--- src/rtl/lag_credit_channel_if.sv ---
// Credit-based channel bundle: forward flits, backward credit pulses, and credit/error status.
// The sender/receiver side uses master; the channel uses slave.
interface lag_credit_channel_if #(
    parameter int unsigned nPC   = 1,
    parameter int unsigned FlitW = 32,
    parameter int unsigned CW    = 3
);
    logic [nPC-1:0][FlitW-1:0] data_in;
    logic [nPC-1:0]            valid_in;
    logic [nPC-1:0]            credit_avail;
    logic [nPC-1:0][FlitW-1:0] data_out;
    logic [nPC-1:0]            valid_out;
    logic [nPC-1:0]            credit_in;
    logic [nPC-1:0][CW-1:0]    credit_cnt;
    logic [nPC-1:0]            err_underflow;
    logic [nPC-1:0]            err_overflow;

    modport master (
        output data_in, valid_in, credit_in,
        input  credit_avail, data_out, valid_out, credit_cnt, err_underflow, err_overflow
    );

    modport slave (
        input  data_in, valid_in, credit_in,
        output credit_avail, data_out, valid_out, credit_cnt, err_underflow, err_overflow
    );
endinterface

--- src/rtl/lag_credit_channel.sv ---
// Pipelined multi-PC link with a pipelined credit-return path and a per-PC sender credit counter.
// Flits without a credit are dropped at the input and flagged; excess credits are flagged.
module lag_credit_channel #(
    parameter int unsigned stages        = 2,
    parameter int unsigned credit_stages = 2,
    parameter int unsigned nPC           = 1,
    parameter int unsigned buf_depth     = 4,
    parameter int unsigned FlitW         = 32
) (
    input logic                 clk,
    input logic                 rst_n,
    lag_credit_channel_if.slave ch
);
    localparam int unsigned CW = $clog2(buf_depth + 1);
    localparam logic [CW-1:0] MaxCnt = CW'(buf_depth);

    logic [nPC-1:0]         send;
    logic [nPC-1:0]         avail;
    logic [nPC-1:0]         cr_ret;
    logic [nPC-1:0][CW-1:0] cnt_q, cnt_d;
    logic [nPC-1:0]         unf_q, unf_d;
    logic [nPC-1:0]         ovf_q, ovf_d;

    always_comb begin
        avail = '0;
        for (int p = 0; p < nPC; p++) begin
            avail[p] = (cnt_q[p] != '0);
        end
    end

    assign send = ch.valid_in & avail;

    generate
        if (stages == 0) begin : g_data_comb
            assign ch.data_out  = ch.data_in;
            assign ch.valid_out = send;
        end else begin : g_data_pipe
            logic [nPC-1:0][FlitW-1:0] data_q [stages];
            logic [nPC-1:0]            valid_q[stages];

            // Data loads every cycle; only the valid bit gates meaning downstream.
            always_ff @(posedge clk or negedge rst_n) begin
                if (!rst_n) begin
                    for (int unsigned k = 0; k < stages; k++) begin
                        data_q[k]  <= '0;
                        valid_q[k] <= '0;
                    end
                end else begin
                    data_q[0]  <= ch.data_in;
                    valid_q[0] <= send;
                    for (int unsigned k = 1; k < stages; k++) begin
                        data_q[k]  <= data_q[k-1];
                        valid_q[k] <= valid_q[k-1];
                    end
                end
            end

            assign ch.data_out  = data_q[stages-1];
            assign ch.valid_out = valid_q[stages-1];
        end

        if (credit_stages == 0) begin : g_cred_comb
            assign cr_ret = ch.credit_in;
        end else begin : g_cred_pipe
            logic [nPC-1:0] cr_q[credit_stages];

            always_ff @(posedge clk or negedge rst_n) begin
                if (!rst_n) begin
                    for (int unsigned k = 0; k < credit_stages; k++) begin
                        cr_q[k] <= '0;
                    end
                end else begin
                    cr_q[0] <= ch.credit_in;
                    for (int unsigned k = 1; k < credit_stages; k++) begin
                        cr_q[k] <= cr_q[k-1];
                    end
                end
            end

            assign cr_ret = cr_q[credit_stages-1];
        end
    endgenerate

    always_comb begin
        cnt_d = cnt_q;
        unf_d = unf_q;
        ovf_d = ovf_q;
        for (int p = 0; p < nPC; p++) begin
            if (ch.valid_in[p] && !avail[p]) begin
                unf_d[p] = 1'b1;
            end
            if (send[p] && !cr_ret[p]) begin
                cnt_d[p] = cnt_q[p] - CW'(1);
            end else if (!send[p] && cr_ret[p]) begin
                // Saturate at the buffer depth; a credit beyond it is a receiver bug.
                if (cnt_q[p] == MaxCnt) begin
                    ovf_d[p] = 1'b1;
                end else begin
                    cnt_d[p] = cnt_q[p] + CW'(1);
                end
            end
        end
    end

    always_ff @(posedge clk or negedge rst_n) begin
        if (!rst_n) begin
            cnt_q <= {nPC{MaxCnt}};
            unf_q <= '0;
            ovf_q <= '0;
        end else begin
            cnt_q <= cnt_d;
            unf_q <= unf_d;
            ovf_q <= ovf_d;
        end
    end

    assign ch.credit_avail  = avail;
    assign ch.credit_cnt    = cnt_q;
    assign ch.err_underflow = unf_q;
    assign ch.err_overflow  = ovf_q;
endmodule

--- src/flat_wrapper.sv ---
// flat-port wrapper written by rule: the top's interface ports become plain ports
module lag_credit_channel_flat 
#(
    parameter int unsigned stages        = 2,
    parameter int unsigned credit_stages = 2,
    parameter int unsigned nPC           = 1,
    parameter int unsigned buf_depth     = 4,
    parameter int unsigned FlitW         = 32
)
  (clk, rst_n, ch_data_in, ch_valid_in, ch_credit_in, ch_credit_avail, ch_data_out, ch_valid_out, ch_credit_cnt, ch_err_underflow, ch_err_overflow);
  lag_credit_channel_if #(.nPC(nPC), .FlitW(FlitW), .CW(3)) ch_i ();
  input logic clk;
  input logic rst_n;
  input wire logic [$bits(ch_i.data_in)-1:0] ch_data_in;
  input wire logic [$bits(ch_i.valid_in)-1:0] ch_valid_in;
  input wire logic [$bits(ch_i.credit_in)-1:0] ch_credit_in;
  output wire logic [$bits(ch_i.credit_avail)-1:0] ch_credit_avail;
  output wire logic [$bits(ch_i.data_out)-1:0] ch_data_out;
  output wire logic [$bits(ch_i.valid_out)-1:0] ch_valid_out;
  output wire logic [$bits(ch_i.credit_cnt)-1:0] ch_credit_cnt;
  output wire logic [$bits(ch_i.err_underflow)-1:0] ch_err_underflow;
  output wire logic [$bits(ch_i.err_overflow)-1:0] ch_err_overflow;
  assign ch_i.data_in = ch_data_in;
  assign ch_i.valid_in = ch_valid_in;
  assign ch_i.credit_in = ch_credit_in;
  assign ch_credit_avail = ch_i.credit_avail;
  assign ch_data_out = ch_i.data_out;
  assign ch_valid_out = ch_i.valid_out;
  assign ch_credit_cnt = ch_i.credit_cnt;
  assign ch_err_underflow = ch_i.err_underflow;
  assign ch_err_overflow = ch_i.err_overflow;
  lag_credit_channel #(.stages(stages), .credit_stages(credit_stages), .nPC(nPC), .buf_depth(buf_depth), .FlitW(FlitW)) u_core (.clk(clk), .rst_n(rst_n), .ch(ch_i));
endmodule
--- config.mk ---
export PLATFORM = ihp-sg13g2
export DESIGN_NAME = lag_credit_channel_flat
export DESIGN_NICKNAME = d
export VERILOG_FILES = /design/src/rtl/lag_credit_channel_if.sv /design/src/rtl/lag_credit_channel.sv /design/src/flat_wrapper.sv
export SDC_FILE = /design/constraint.sdc
export NUM_CORES = 1
export LEC_CHECK = 0
export BUFFER_PORTS_ARGS = -buffer_cell sg13g2_buf_1
export CELL_PAD_IN_SITES_DETAIL_PLACEMENT = 0
export CELL_PAD_IN_SITES_GLOBAL_PLACEMENT = 2
export CORE_MARGIN = 35
export CORE_UTILIZATION = 30
export CTS_CLUSTER_DIAMETER = 40
export DETAILED_ROUTE_END_ITERATION = 16
export GPL_ROUTABILITY_DRIVEN = 0
export PLACE_DENSITY = 0.71
export SLEW_MARGIN = 10
export SYNTH_ARGS = -nofsm -noshare
export SYNTH_HDL_FRONTEND = slang
export SYNTH_SLANG_ARGS = --single-unit
--- constraint.sdc ---
create_clock -name clk -period 1.1 [get_ports clk]
set_input_delay 0.11 -clock clk [delete_from_list [all_inputs] [get_ports clk]]
set_output_delay 0.11 -clock clk [all_outputs]
set_load 0.01 [all_outputs]
**Word level (Yosys, flattened, before mapping)**

Index checks and enable logic that the tools add are counted.

- Bits in registers: 73
- Input bits: 36

- $add $sub $neg: 2
- Eq/ne operators: 2
- Mux-type cells: 3
- Bitwise operators: 2
- Reductions and logical operators: 10

Operator list:

| kind | number |
|---|---|
| 2-to-1 mux 3 bit | 3 |
| adder 3 x 1 -> 3 bit, second input constant | 1 |
| == test 3 bit, second input constant | 1 |
| logical AND 1 bit | 3 |
| logical NOT 1 bit | 3 |
| AND reduction 3 bit | 1 |
| nonzero test 3 bit | 1 |
| subtractor 3 x 1 -> 3 bit, second input constant | 1 |
| inequality test 2 x 1 -> 1 bit, second input constant | 1 |
| AND reduction 2 bit | 1 |
| nonzero test 2 bit | 1 |
| bitwise AND 1 bit | 1 |
| inverter 1 bit | 1 |

**Depth between registers and ports, before layout**

Gate-level depths: netlist of the first run.

- Word-level depth: 6
- Mapped depth: 4
- Mapped depth without buffers: 3

**Worst setup path after synthesis of the first run**

No wires, ideal clock.

- Path type: reg-to-reg
- Start point: register u_core.cnt_q (netlist bit u_core.ch.credit_cnt[0])
- End point: register u_core.g_data_pipe.valid_q[1] in the netlist's numbering
- Arrival: 585 ps
- Setup slack: 397 ps
- Stages on the path, launching flop included: 5
- Path through: dfrbpq_1 > buf_8 > nor2_1 > nand2_1 > and2_1

- Word-level cells in the longest chain between the ends: 2

RTL lines:

| what | line | text |
|---|---|---|
| start, declared | lag_credit_channel.sv:20 | `logic [nPC-1:0][CW-1:0] cnt_q, cnt_d;` |
| start signal, assigned | lag_credit_channel.sv:107 | `cnt_q <= {nPC{MaxCnt}};` |
| start signal, assigned | lag_credit_channel.sv:111 | `cnt_q <= cnt_d;` |
| nonzero test 3 bit | lag_credit_channel.sv:27 | `avail[p] = (cnt_q[p] != '0);` |
| named net ch_credit_avail | flat_wrapper.sv:17 | `output wire logic [$bits(ch_i.credit_avail)-1:0] ch_credit_avail;` |
| bitwise AND 1 bit | lag_credit_channel.sv:31 | `assign send = ch.valid_in & avail;` |
| named net u_core.send | lag_credit_channel.sv:17 | `logic [nPC-1:0] send;` |
| end signal, assigned by index | lag_credit_channel.sv:53 | `valid_q[k] <= valid_q[k-1];` |
| end, declared | lag_credit_channel.sv:39 | `logic [nPC-1:0] valid_q[stages];` |

The timed path passes the listed nets, and every way through them passes these cells.
A chain may end at the register's enable or synchronous reset.

**Worst setup path in the final report of the first run**

- Start point: register u_core.cnt_q (netlist bit u_core.ch.credit_cnt[0])
- End point: output ch_credit_avail

- Word-level cells in the longest chain between the ends: 1

RTL lines:

| what | line |
|---|---|
| nonzero test 3 bit | lag_credit_channel.sv:27 |
| end, declared | flat_wrapper.sv:17 |

No other way between the ends.

==> impl_metrics.toml, run 1 <==
[detailed_routing]
routed_wl_um = 7980
drc_errors = 0
avgRoutedWirePerCell_um = 31.6
drt_iter0_markers = 31
route.vias.total = 1219
vias_per_cell = 4.84
ant_nets = 0
firstDrtPassIters = 4

[cells_and_area]
antennaDiodeCount = 0
drive_gt1_frac = 0.107
nFillCells = 780
finalNonFillerCells = 252
area_growth_pct = 31.3
final_net_count = 283

[floorplanning]
io_pins = 75
coreArea_um2 = 13400
dieArea_um2 = 35600
die_x_um = 189
fp.dieH_um = 189
start_util = 0.315
std_cell_rows = 30
tap_cells = 0

[worst_setup_path]
critPathLaunchType = "register"
slowest_stage = "dfrbpq_2"
crit_fanout = 6
worstPathArrival_ps = 890
cp_cell_sequence = "buf_8 > nor2_2 > nand2_1 > buf_2"
crit_path_end_kind = "output pin"
rr_startpoint = "u_core.ch.credit_cnt[1]"
cp_data_required_time_ps = 990
reg2regPathDepth = 4
setup.worst_path.start = "u_core.ch.credit_cnt[0]"
cp_slowest_stage_delay_ps = 210
path_class = "reg2out"

[clocking]
cts_buffers = 17
cts_tree = "done"
clock_sinks = 73
clk_latency_ps = 330
cts_setup_buffers = 0
clock_path_buffers = 2
cts.clk_slew.worst_paths_ps = 30
htree_levels = 4
cts_root_buffer = "buf_4"

[yosys]
yosysWarnings = 1
synth.area.mux_share = 0
ys_seq_area_frac = 0.845
synth_comb_area_leader = "buffers and inverters"
yosys.area_share.simple = 0.0583
netlist_area_um2 = 4230
synth_ff_type = "dfrbpq_1"
synth_cell_types = 21
avgSynthCellArea_um2 = 30.0
synth-seq-cells = 73
synth_nets = 177
synth-xor-area-share = 0
syn_inst = 141
synth_compound_gate_area_share = 0.0120

[global_route]
grt_antenna_before_repair = 0
grt_pass1_vias = 1381
overflow = 0
grtUsageTotal = 0.0314
grt_max_degree = 17
grt_first_pass_wirelength_um = 11400

[power]
vdd_ir_drop_max_uv = 16600
power.density_nw_per_um2 = 1090
power_mw = 6.06
p_leak_nw = 537

[sta]
fmax_ghz = 0.996
setup_violations = 0
slew_violations = 0
slew_headroom = 0.918
period_minus_slack_ps = 1000
rsz0062_at_grt = "no"
tns_ps = 0
fin_crit_sh = 0.913
clock_skew_ps = 1.67
drv_fanout = 1
tightest_slew_ps = 205
finalHoldViolCount = 0

[hold_path]
hold_path.startpoint = "ch_valid_in"
whs_path_depth = 3
hp-class = "in2reg"

[placement]
place_inst = 195
dp_hpwl_um = 6080
io_buffer_count = 74

[job]
maxCapViolCount = 0

[status]
violations = "fanout limit"
outcome = "complete, but fails checks"
==> cells by family (layout without fill, tap and decap cells) <==
family | after synthesis | after routing
AND/OR/NAND/NOR | 25 | 25
flip-flops | 73 | 73
AO/OA/AOI/OAI | 5 | 5
buffers and inverters | 38 | 149
==> worst paths after layout <==
kind                                                  to  slack (ps)
setup / recovery                         ch_credit_avail         100
hold / removal                   u_core.ch.credit_cnt[1]         120
setup reg to reg                 u_core.ch.credit_cnt[0]         300
hold reg to reg                   u_core.ch.data_out[29]         190
max in group asynchronous  u_core.g_data_pipe.data_q[46]         720
min in group asynchronous         u_core.ch.data_out[31]         200
==> cells in the final DEF, fill, tap and decap left out <==
| cell | netlist | layout |
|---|---|---|
| and2_1 | 2 | 2 |
| nand3b_1 | 2 | 2 |
| a21o_1 | 1 | 1 |
| nand4_1 | 2 | 2 |
| o21ai_1 | 3 | 3 |
| inv_1 | 2 | 9 |
| buf_8 | 3 | 18 |
| and4_1 | 1 | 1 |
| or3_2 | 1 | 1 |
| nor2_2 | 0 | 1 |
| nor2_1 | 2 | 1 |
| a22oi_1 | 1 | 1 |
| buf_4 | 0 | 2 |
| nor2b_1 | 3 | 3 |
| nand2_1 | 2 | 2 |
| nand2b_1 | 2 | 2 |
| dfrbpq_1 | 73 | 72 |
| dlygate4sd3_1 | 0 | 33 |
| dfrbpq_2 | 0 | 1 |
| nor4_1 | 1 | 1 |
| nor3_1 | 1 | 1 |
| buf_2 | 0 | 3 |
| nand3_1 | 5 | 5 |
| nor2b_2 | 1 | 1 |
| buf_1 | 32 | 84 |
==> power by group <==
group	switching [mW]	internal, mW
Combinational	0.228	0.247
Clock	0.675	1.11
Sequential	0.0662	3.73
Total	0.969	5.09
==> cells in the mapped netlist (all sizes together), types with 2 or more instances <==
cell type / number / share of area
dfrbpq: 73 / 0.84
buf: 36 / 0.082
nand3: 5 / 0.011
nor2b: 4 / 0.0094
o21ai: 3 / 0.0064
and2: 2 / 0.0043
inv: 2 / 0.0026
nand2: 2 / 0.0034
nand2b: 2 / 0.0043
nand3b: 2 / 0.0060
nand4: 2 / 0.0051
nor2: 2 / 0.0034
==> sequential cells by signal (all words and copies together), names as in the netlist <==
name and flops:
u_core.cr_ret 1, u_core.g_data_pipe.valid_q 1, u_core.g_data_pipe.data_q 32, u_core.ch.data_out 32
u_core.ch.err_underflow 1, u_core.ch.err_overflow 1, u_core.g_cred_pipe.cr_q 1, u_core.ch.valid_out 1
u_core.ch.credit_cnt 3
==> cell type report <==
cell class	instances	area, um^2	share of cell area
clock buffer	17	392	0.0705
clock inverter	7	38.1	0.00686
inverter	2	10.9	0.00196
multi-input combinational	30	301	0.0542
sequential	73	3580	0.644
timing repair buffer	123	1240	0.223
==> worst max-delay path: cells and delay by family (launching register included) <==
kind,cells,cell delay (ps)
flip-flops,1,210
buffers and inverters,2,190
AND/OR/NAND/NOR,2,160
==> per-layer routing <==
layer   global-route usage  wire length [um]  vias up  part of all wire
Metal5                   0                 0        -                 0
Metal4                   0                 8        0            0.0010
Metal3              0.0546              3840        4              0.48
Metal2              0.0724              4120      512              0.52
Metal1                   -                 -      703                 -
==> timing repair <==
action / CTS / global route
hold buffers: 33 / 0
endpoints found under the setup margin: 1 / 1
resized for setup: 2 / 3
pin swaps: 0 / 0
endpoints found under the hold margin: 33 / 0
==> per-stage QoR <==
stage          setup WS (ps)  hold slack, ps  area [um^2]   util
6_report                95.8             122         5560  0.413
5_1_grt                 9.53             111         5560  0.413
4_1_cts                 23.7            97.5         5540  0.412
3_5_place_dp             308             184         4570  0.340
3_3_place_gp             299             184         4570  0.340
2_1_floorplan            397             142         4230      -
No activity file was read; power rests on OpenSTA's default activity.
==> run 2, diff against run 1 <==
- BUFFER_PORTS_ARGS: -buffer_cell sg13g2_buf_1 -> not set
- DONT_BUFFER_PORTS: not set -> 1
- MAX_ROUTING_LAYER: not set -> Metal4
- PLACE_DENSITY: 0.71 -> 0.62
- SLEW_MARGIN: 10 -> 20
==> impl_metrics.toml, run 2 (synthesized netlist as in run 1, its figures left out) <==
[status]
outcome = "complete, but fails checks"
violations = "hold timing, fanout limit"

[sta]
slew_violations = 0
clock_skew_ps = 4.10
tightest_slew_ps = 197
finalHoldViolCount = 73
rsz0062_at_grt = "no"
fin_crit_sh = 0.872
whs_ps = -112
period_minus_slack_ps = 959
fmax_ghz = 1.04
setup_violations = 0
slew_headroom = 0.922
final.setup.worst_slack_ps = 141
drv_fanout = 1
tns_ps = 0

[global_route]
overflow = 0
grt_pass1_vias = 1127
grt_antenna_before_repair = 0
grt_max_degree = 74
grtUsageTotal = 0.0396
grt_first_pass_wirelength_um = 10300
grtUsagemetal2 = 0.0619
use_metal4 = 0.000120
grtUsagemetal3 = 0.0534
busiest_layer = "Metal2"

[power]
p_leak_nw = 580
power_mw = 5.90
vdd_ir_drop_max_uv = 7580
power.density_nw_per_um2 = 1210

[placement]
dp_hpwl_um = 5420
io_buffer_count = 0
place_inst = 108
dp_slack_ps = 208

[worst_setup_path]
reg2regPathDepth = 4
worstPathArrival_ps = 850
path_class = "reg2out"
critPathLaunchType = "register"
cp_data_required_time_ps = 990
crit_path_end_kind = "output pin"
crit_fanout = 7

[cells_and_area]
antennaDiodeCount = 0
final_net_count = 197
area_growth_pct = 15.6
nFillCells = 780
finalNonFillerCells = 166
drive_gt1_frac = 0.114
layout_common_cells = "73 x dfrbpq_1, 34 x dlygate4sd3_1, 16 x buf_8"
layout_commonest_cell = "dfrbpq_1"

[job]
maxCapViolCount = 0

[clocking]
htree_levels = 4
clock_sinks = 73
cts_root_buffer = "buf_4"
clock_path_buffers = 2
cts_tree = "done"
holdBufCountCts = 34
clk_latency_ps = 330
cts_buffers = 17
cts.clk_slew.worst_paths_ps = 30

[detailed_routing]
vias_per_cell = 6.10
firstDrtPassIters = 4
routed_wl_um = 7430
drc_errors = 0
drt_iter0_markers = 45
ant_nets = 0
route.vias.total = 1012
avgRoutedWirePerCell_um = 44.7

[floorplanning]
tap_cells = 0
fp.dieH_um = 189
start_util = 0.315
std_cell_rows = 30
io_pins = 75
coreArea_um2 = 13400
dieArea_um2 = 35600
die_x_um = 189

[hold_path]
hp-class = "in2async"
-- run 2: changes by cell type in the layout (fill, tap and decap cells not counted) --
cell,delta
dlygate4sd3_1,+1
buf_4,-1
dfrbpq_1,+1
nor2_1,+1
buf_8,-2
dfrbpq_2,-1
buf_2,-3
buf_1,-81
nor2_2,-1
-- run 2: critical path, stage by stage (launching register included) --
cell,delay (ps)
dfrbpq_1,230
nor2_1,130
nand2_1,170
-- run 2: worst paths after layout --
check / start / endpoint / slack (ps)
worst max-delay path: u_core.ch.credit_cnt[1] / ch_credit_avail / 140
min in group clk: ch_valid_in / u_core.ch.credit_cnt[0] / 70
max in group asynchronous: rst_n / u_core.cr_ret / 1160
worst min-delay path: rst_n / u_core.ch.data_out[24] / -110
worst min register to register: u_core.g_data_pipe.data_q[59] / u_core.ch.data_out[27] / 190
worst max register to register: u_core.ch.credit_cnt[0] / u_core.ch.credit_cnt[2] / 200
-- run 2: power breakdown --
part,internal [mW],switching (mW)
clock network,1.11,0.672
logic,0.145,0.135
registers,3.73,0.103
total,4.99,0.910
-- run 2: repair_timing --
item / CTS / global route
setup buffers: 0 / 0
gates resized for setup: 0 / 0
endpoints found under the hold margin: 112 / 73
-- run 2: per-layer routing --
layer / share of wire / wire length (um) / vias up
Metal4: 0.0071 / 53 / 0
Metal2: 0.47 / 3490 / 467
Metal5: 0 / 0 / -
Metal1: - / - / 530
Metal3: 0.52 / 3880 / 15
-- run 2: metrics by stage --
stage | instance area (um^2) | utilization
6_report | 4890 | 0.364
5_1_grt | 4890 | 0.364
4_1_cts | 4890 | 0.364
3_5_place_dp | 3910 | 0.291
3_3_place_gp | 3910 | 0.291
2_1_floorplan | 4230 | -
-- run 2: area by class of cell --
| class | instances | area [um^2] | area share |
|---|---|---|---|
| Clock buffer | 17 | 392 | 0.0801 |
| Inverter | 2 | 10.9 | 0.00223 |
| Timing Repair Buffer | 37 | 577 | 0.118 |
| Clock inverter | 7 | 38.1 | 0.00779 |
| Multi-Input combinational cell | 30 | 298 | 0.0608 |
| Sequential cell | 73 | 3580 | 0.731 |
==> run 3, diff against run 2 <==
- ABC_AREA: not set -> 1
- CTS_CLUSTER_SIZE: not set -> 4
- PLACE_DENSITY: 0.62 -> not set
- PLACE_DENSITY_LB_ADDON: not set -> 0.15
==> impl_metrics.toml, run 3 <==
[floorplanning]
dieArea_um2 = 34700
io_pins = 75
std_cell_rows = 29
coreArea_um2 = 12700
die_x_um = 186
fp.dieH_um = 186
tap_cells = 0
start_util = 0.319

[sta]
whs_ps = -119
slew_violations = 0
drv_fanout = 1
clock_skew_ps = 8.14
rsz0062_at_grt = "no"
period_minus_slack_ps = 930
tns_ps = 0
tightest_slew_ps = 189
fin_crit_sh = 0.845
setup_violations = 0
slew_headroom = 0.925
finalHoldViolCount = 73
fmax_ghz = 1.08
final.setup.worst_slack_ps = 170

[yosys]
yosysWarnings = 1
ys_top_cells_by_area = "dfrbpq_1 88%, buf_1 5.7%, nand2_1 1.3%"
netlist_area_um2 = 4050
synth_top_area_share = 0.883
synth_nets = 170
syn_inst = 134
synth.largest_area_cell = "dfrbpq_1"
synth_ff_type = "dfrbpq_1"
ys_seq_area_frac = 0.883
synth_cell_types = 13
yosys-top-cells-count = "73 x dfrbpq_1, 32 x buf_1, 7 x nand2_1, 6 x inv_1, 4 x nand3_1"
avgSynthCellArea_um2 = 30.2
synth-seq-cells = 73
yosysMostFrequentCell = "dfrbpq_1"

[cells_and_area]
final_net_count = 191
drive_gt1_frac = 0.131
layout_commonest_cell = "dfrbpq_1"
utilization = 0.379
design_area_um2 = 4800
finalNonFillerCells = 160
layout_common_cells = "73 x dfrbpq_1, 34 x dlygate4sd3_1, 16 x buf_8"
nFillCells = 740
antennaDiodeCount = 0
area_growth_pct = 18.6

[power]
p_seq_frac = 0.652
vdd_ir_drop_max_uv = 6890
pwr-share-comb = 0.042
p_leak_nw = 533
internal_power_mw = 4.97
p_clk_frac = 0.306
power.density_nw_per_um2 = 1220
p_sw_frac = 0.154
p_switching_mw = 0.905
power_mw = 5.88

[status]
violations = "hold timing, fanout limit"
outcome = "complete, but fails checks"

[placement]
io_buffer_count = 0
dp_hpwl_um = 4970
place_inst = 102
dp_slack_ps = 164
placed_area_um2 = 3820

[clocking]
cts_root_buffer = "buf_4"
clock_path_buffers = 2
cts.repair.resized = 0
clock_sinks = 73
holdBufCountCts = 34
cts.clk_slew.worst_paths_ps = 30
cts_tree = "done"
htree_levels = 4
clk_latency_ps = 330
cts_buffers = 17
cts_setup_buffers = 0

[detailed_routing]
route.metal3.wl_um = 3160
route.vias.total = 927
vias_per_cell = 5.79
avgRoutedWirePerCell_um = 43.1
routed_wl_um = 6900
drc_errors = 0
drt_iter0_markers = 40
firstDrtPassIters = 6
routedLengthmetal2_um = 3740
ant_nets = 0
wl_metal4_um = 5

[hold_path]
hp-class = "in2async"

[global_route]
grt_max_degree = 74
overflow = 0
grt_pass1_vias = 1104
grt_first_pass_wirelength_um = 9830
grt_antenna_before_repair = 0
grtUsageTotal = 0.0400

[job]
maxCapViolCount = 0

[worst_setup_path]
worstPathArrival_ps = 1130
cp_data_required_time_ps = 1300
critPathLaunchType = "register"
crit_fanout = 5
path_class = "reg2reg"
crit_path_end_kind = "register"
==> run 3: cell types whose count changed after synthesis, moves of 2 or more <==
cell,delta
nand3b_1,-2
and2_1,-2
nand2_1,+5
nand2_2,+2
nor2b_1,-3
xnor2_1,+2
inv_1,+4
buf_8,-3
==> run 3: final cells by class <==
class	instances	area (um^2)	area share
clock buffers	17	392	0.0816
multi-input cells	22	201	0.0419
clock inverters	7	38.1	0.00793
inverters	7	39.9	0.00831
flip-flops and latches	73	3580	0.745
repair buffers	34	555	0.116
==> run 3: path summary, 6_finish.rpt <==
kind	cells past startpoint	from	endpoint	slack, ps
min in group clk	1	ch_data_in[1]	u_core.g_data_pipe.data_q[33]	160
max reg2reg	6	u_core.ch.credit_cnt[1]	u_core.ch.credit_cnt[0]	170
min	0	rst_n	u_core.g_data_pipe.data_q[33]	-120
max in group asynchronous	0	rst_n	u_core.g_data_pipe.data_q[38]	1170
max	6	u_core.ch.credit_cnt[1]	u_core.ch.credit_cnt[0]	170
min reg2reg	0	u_core.g_data_pipe.data_q[37]	u_core.ch.data_out[5]	190
==> run 3: cell families (layout without fill, tap and decap cells) <==
group,after synthesis,in the layout,synth area share
and+or+nand+nor,18,18,0.0381
DFF,73,73,0.883
AOI/OAI and AO/OA,2,2,0.00448
xor gates and xnor gates,2,2,0.00717
buffers and inverters,39,65,0.0672
==> run 3: power by group through the flow <==
stage	clock [mW]	combinational (mW)	sequential, mW
final	1.80	0.247	3.83
after global routing	1.98	0.279	3.86
after CTS	1.86	0.248	3.85
after detailed placement	0	0.175	3.88
after global placement	0	0.171	3.88
after floorplan	0	0.180	3.81
==> run 3: critical path, cell delays in order (launching register included) <==
cell and delay, ps:
dfrbpq_1 230, nor2_2 130, nand2_2 110, nand2_2 70
nand3_1 110, nand2_1 70, xnor2_1 80
==> run 3: layer usage <==
metal   GRT usage  share of wire
Metal5          -              0
Metal4          0        0.00072
Metal3     0.0473           0.46
Metal2     0.0707           0.54
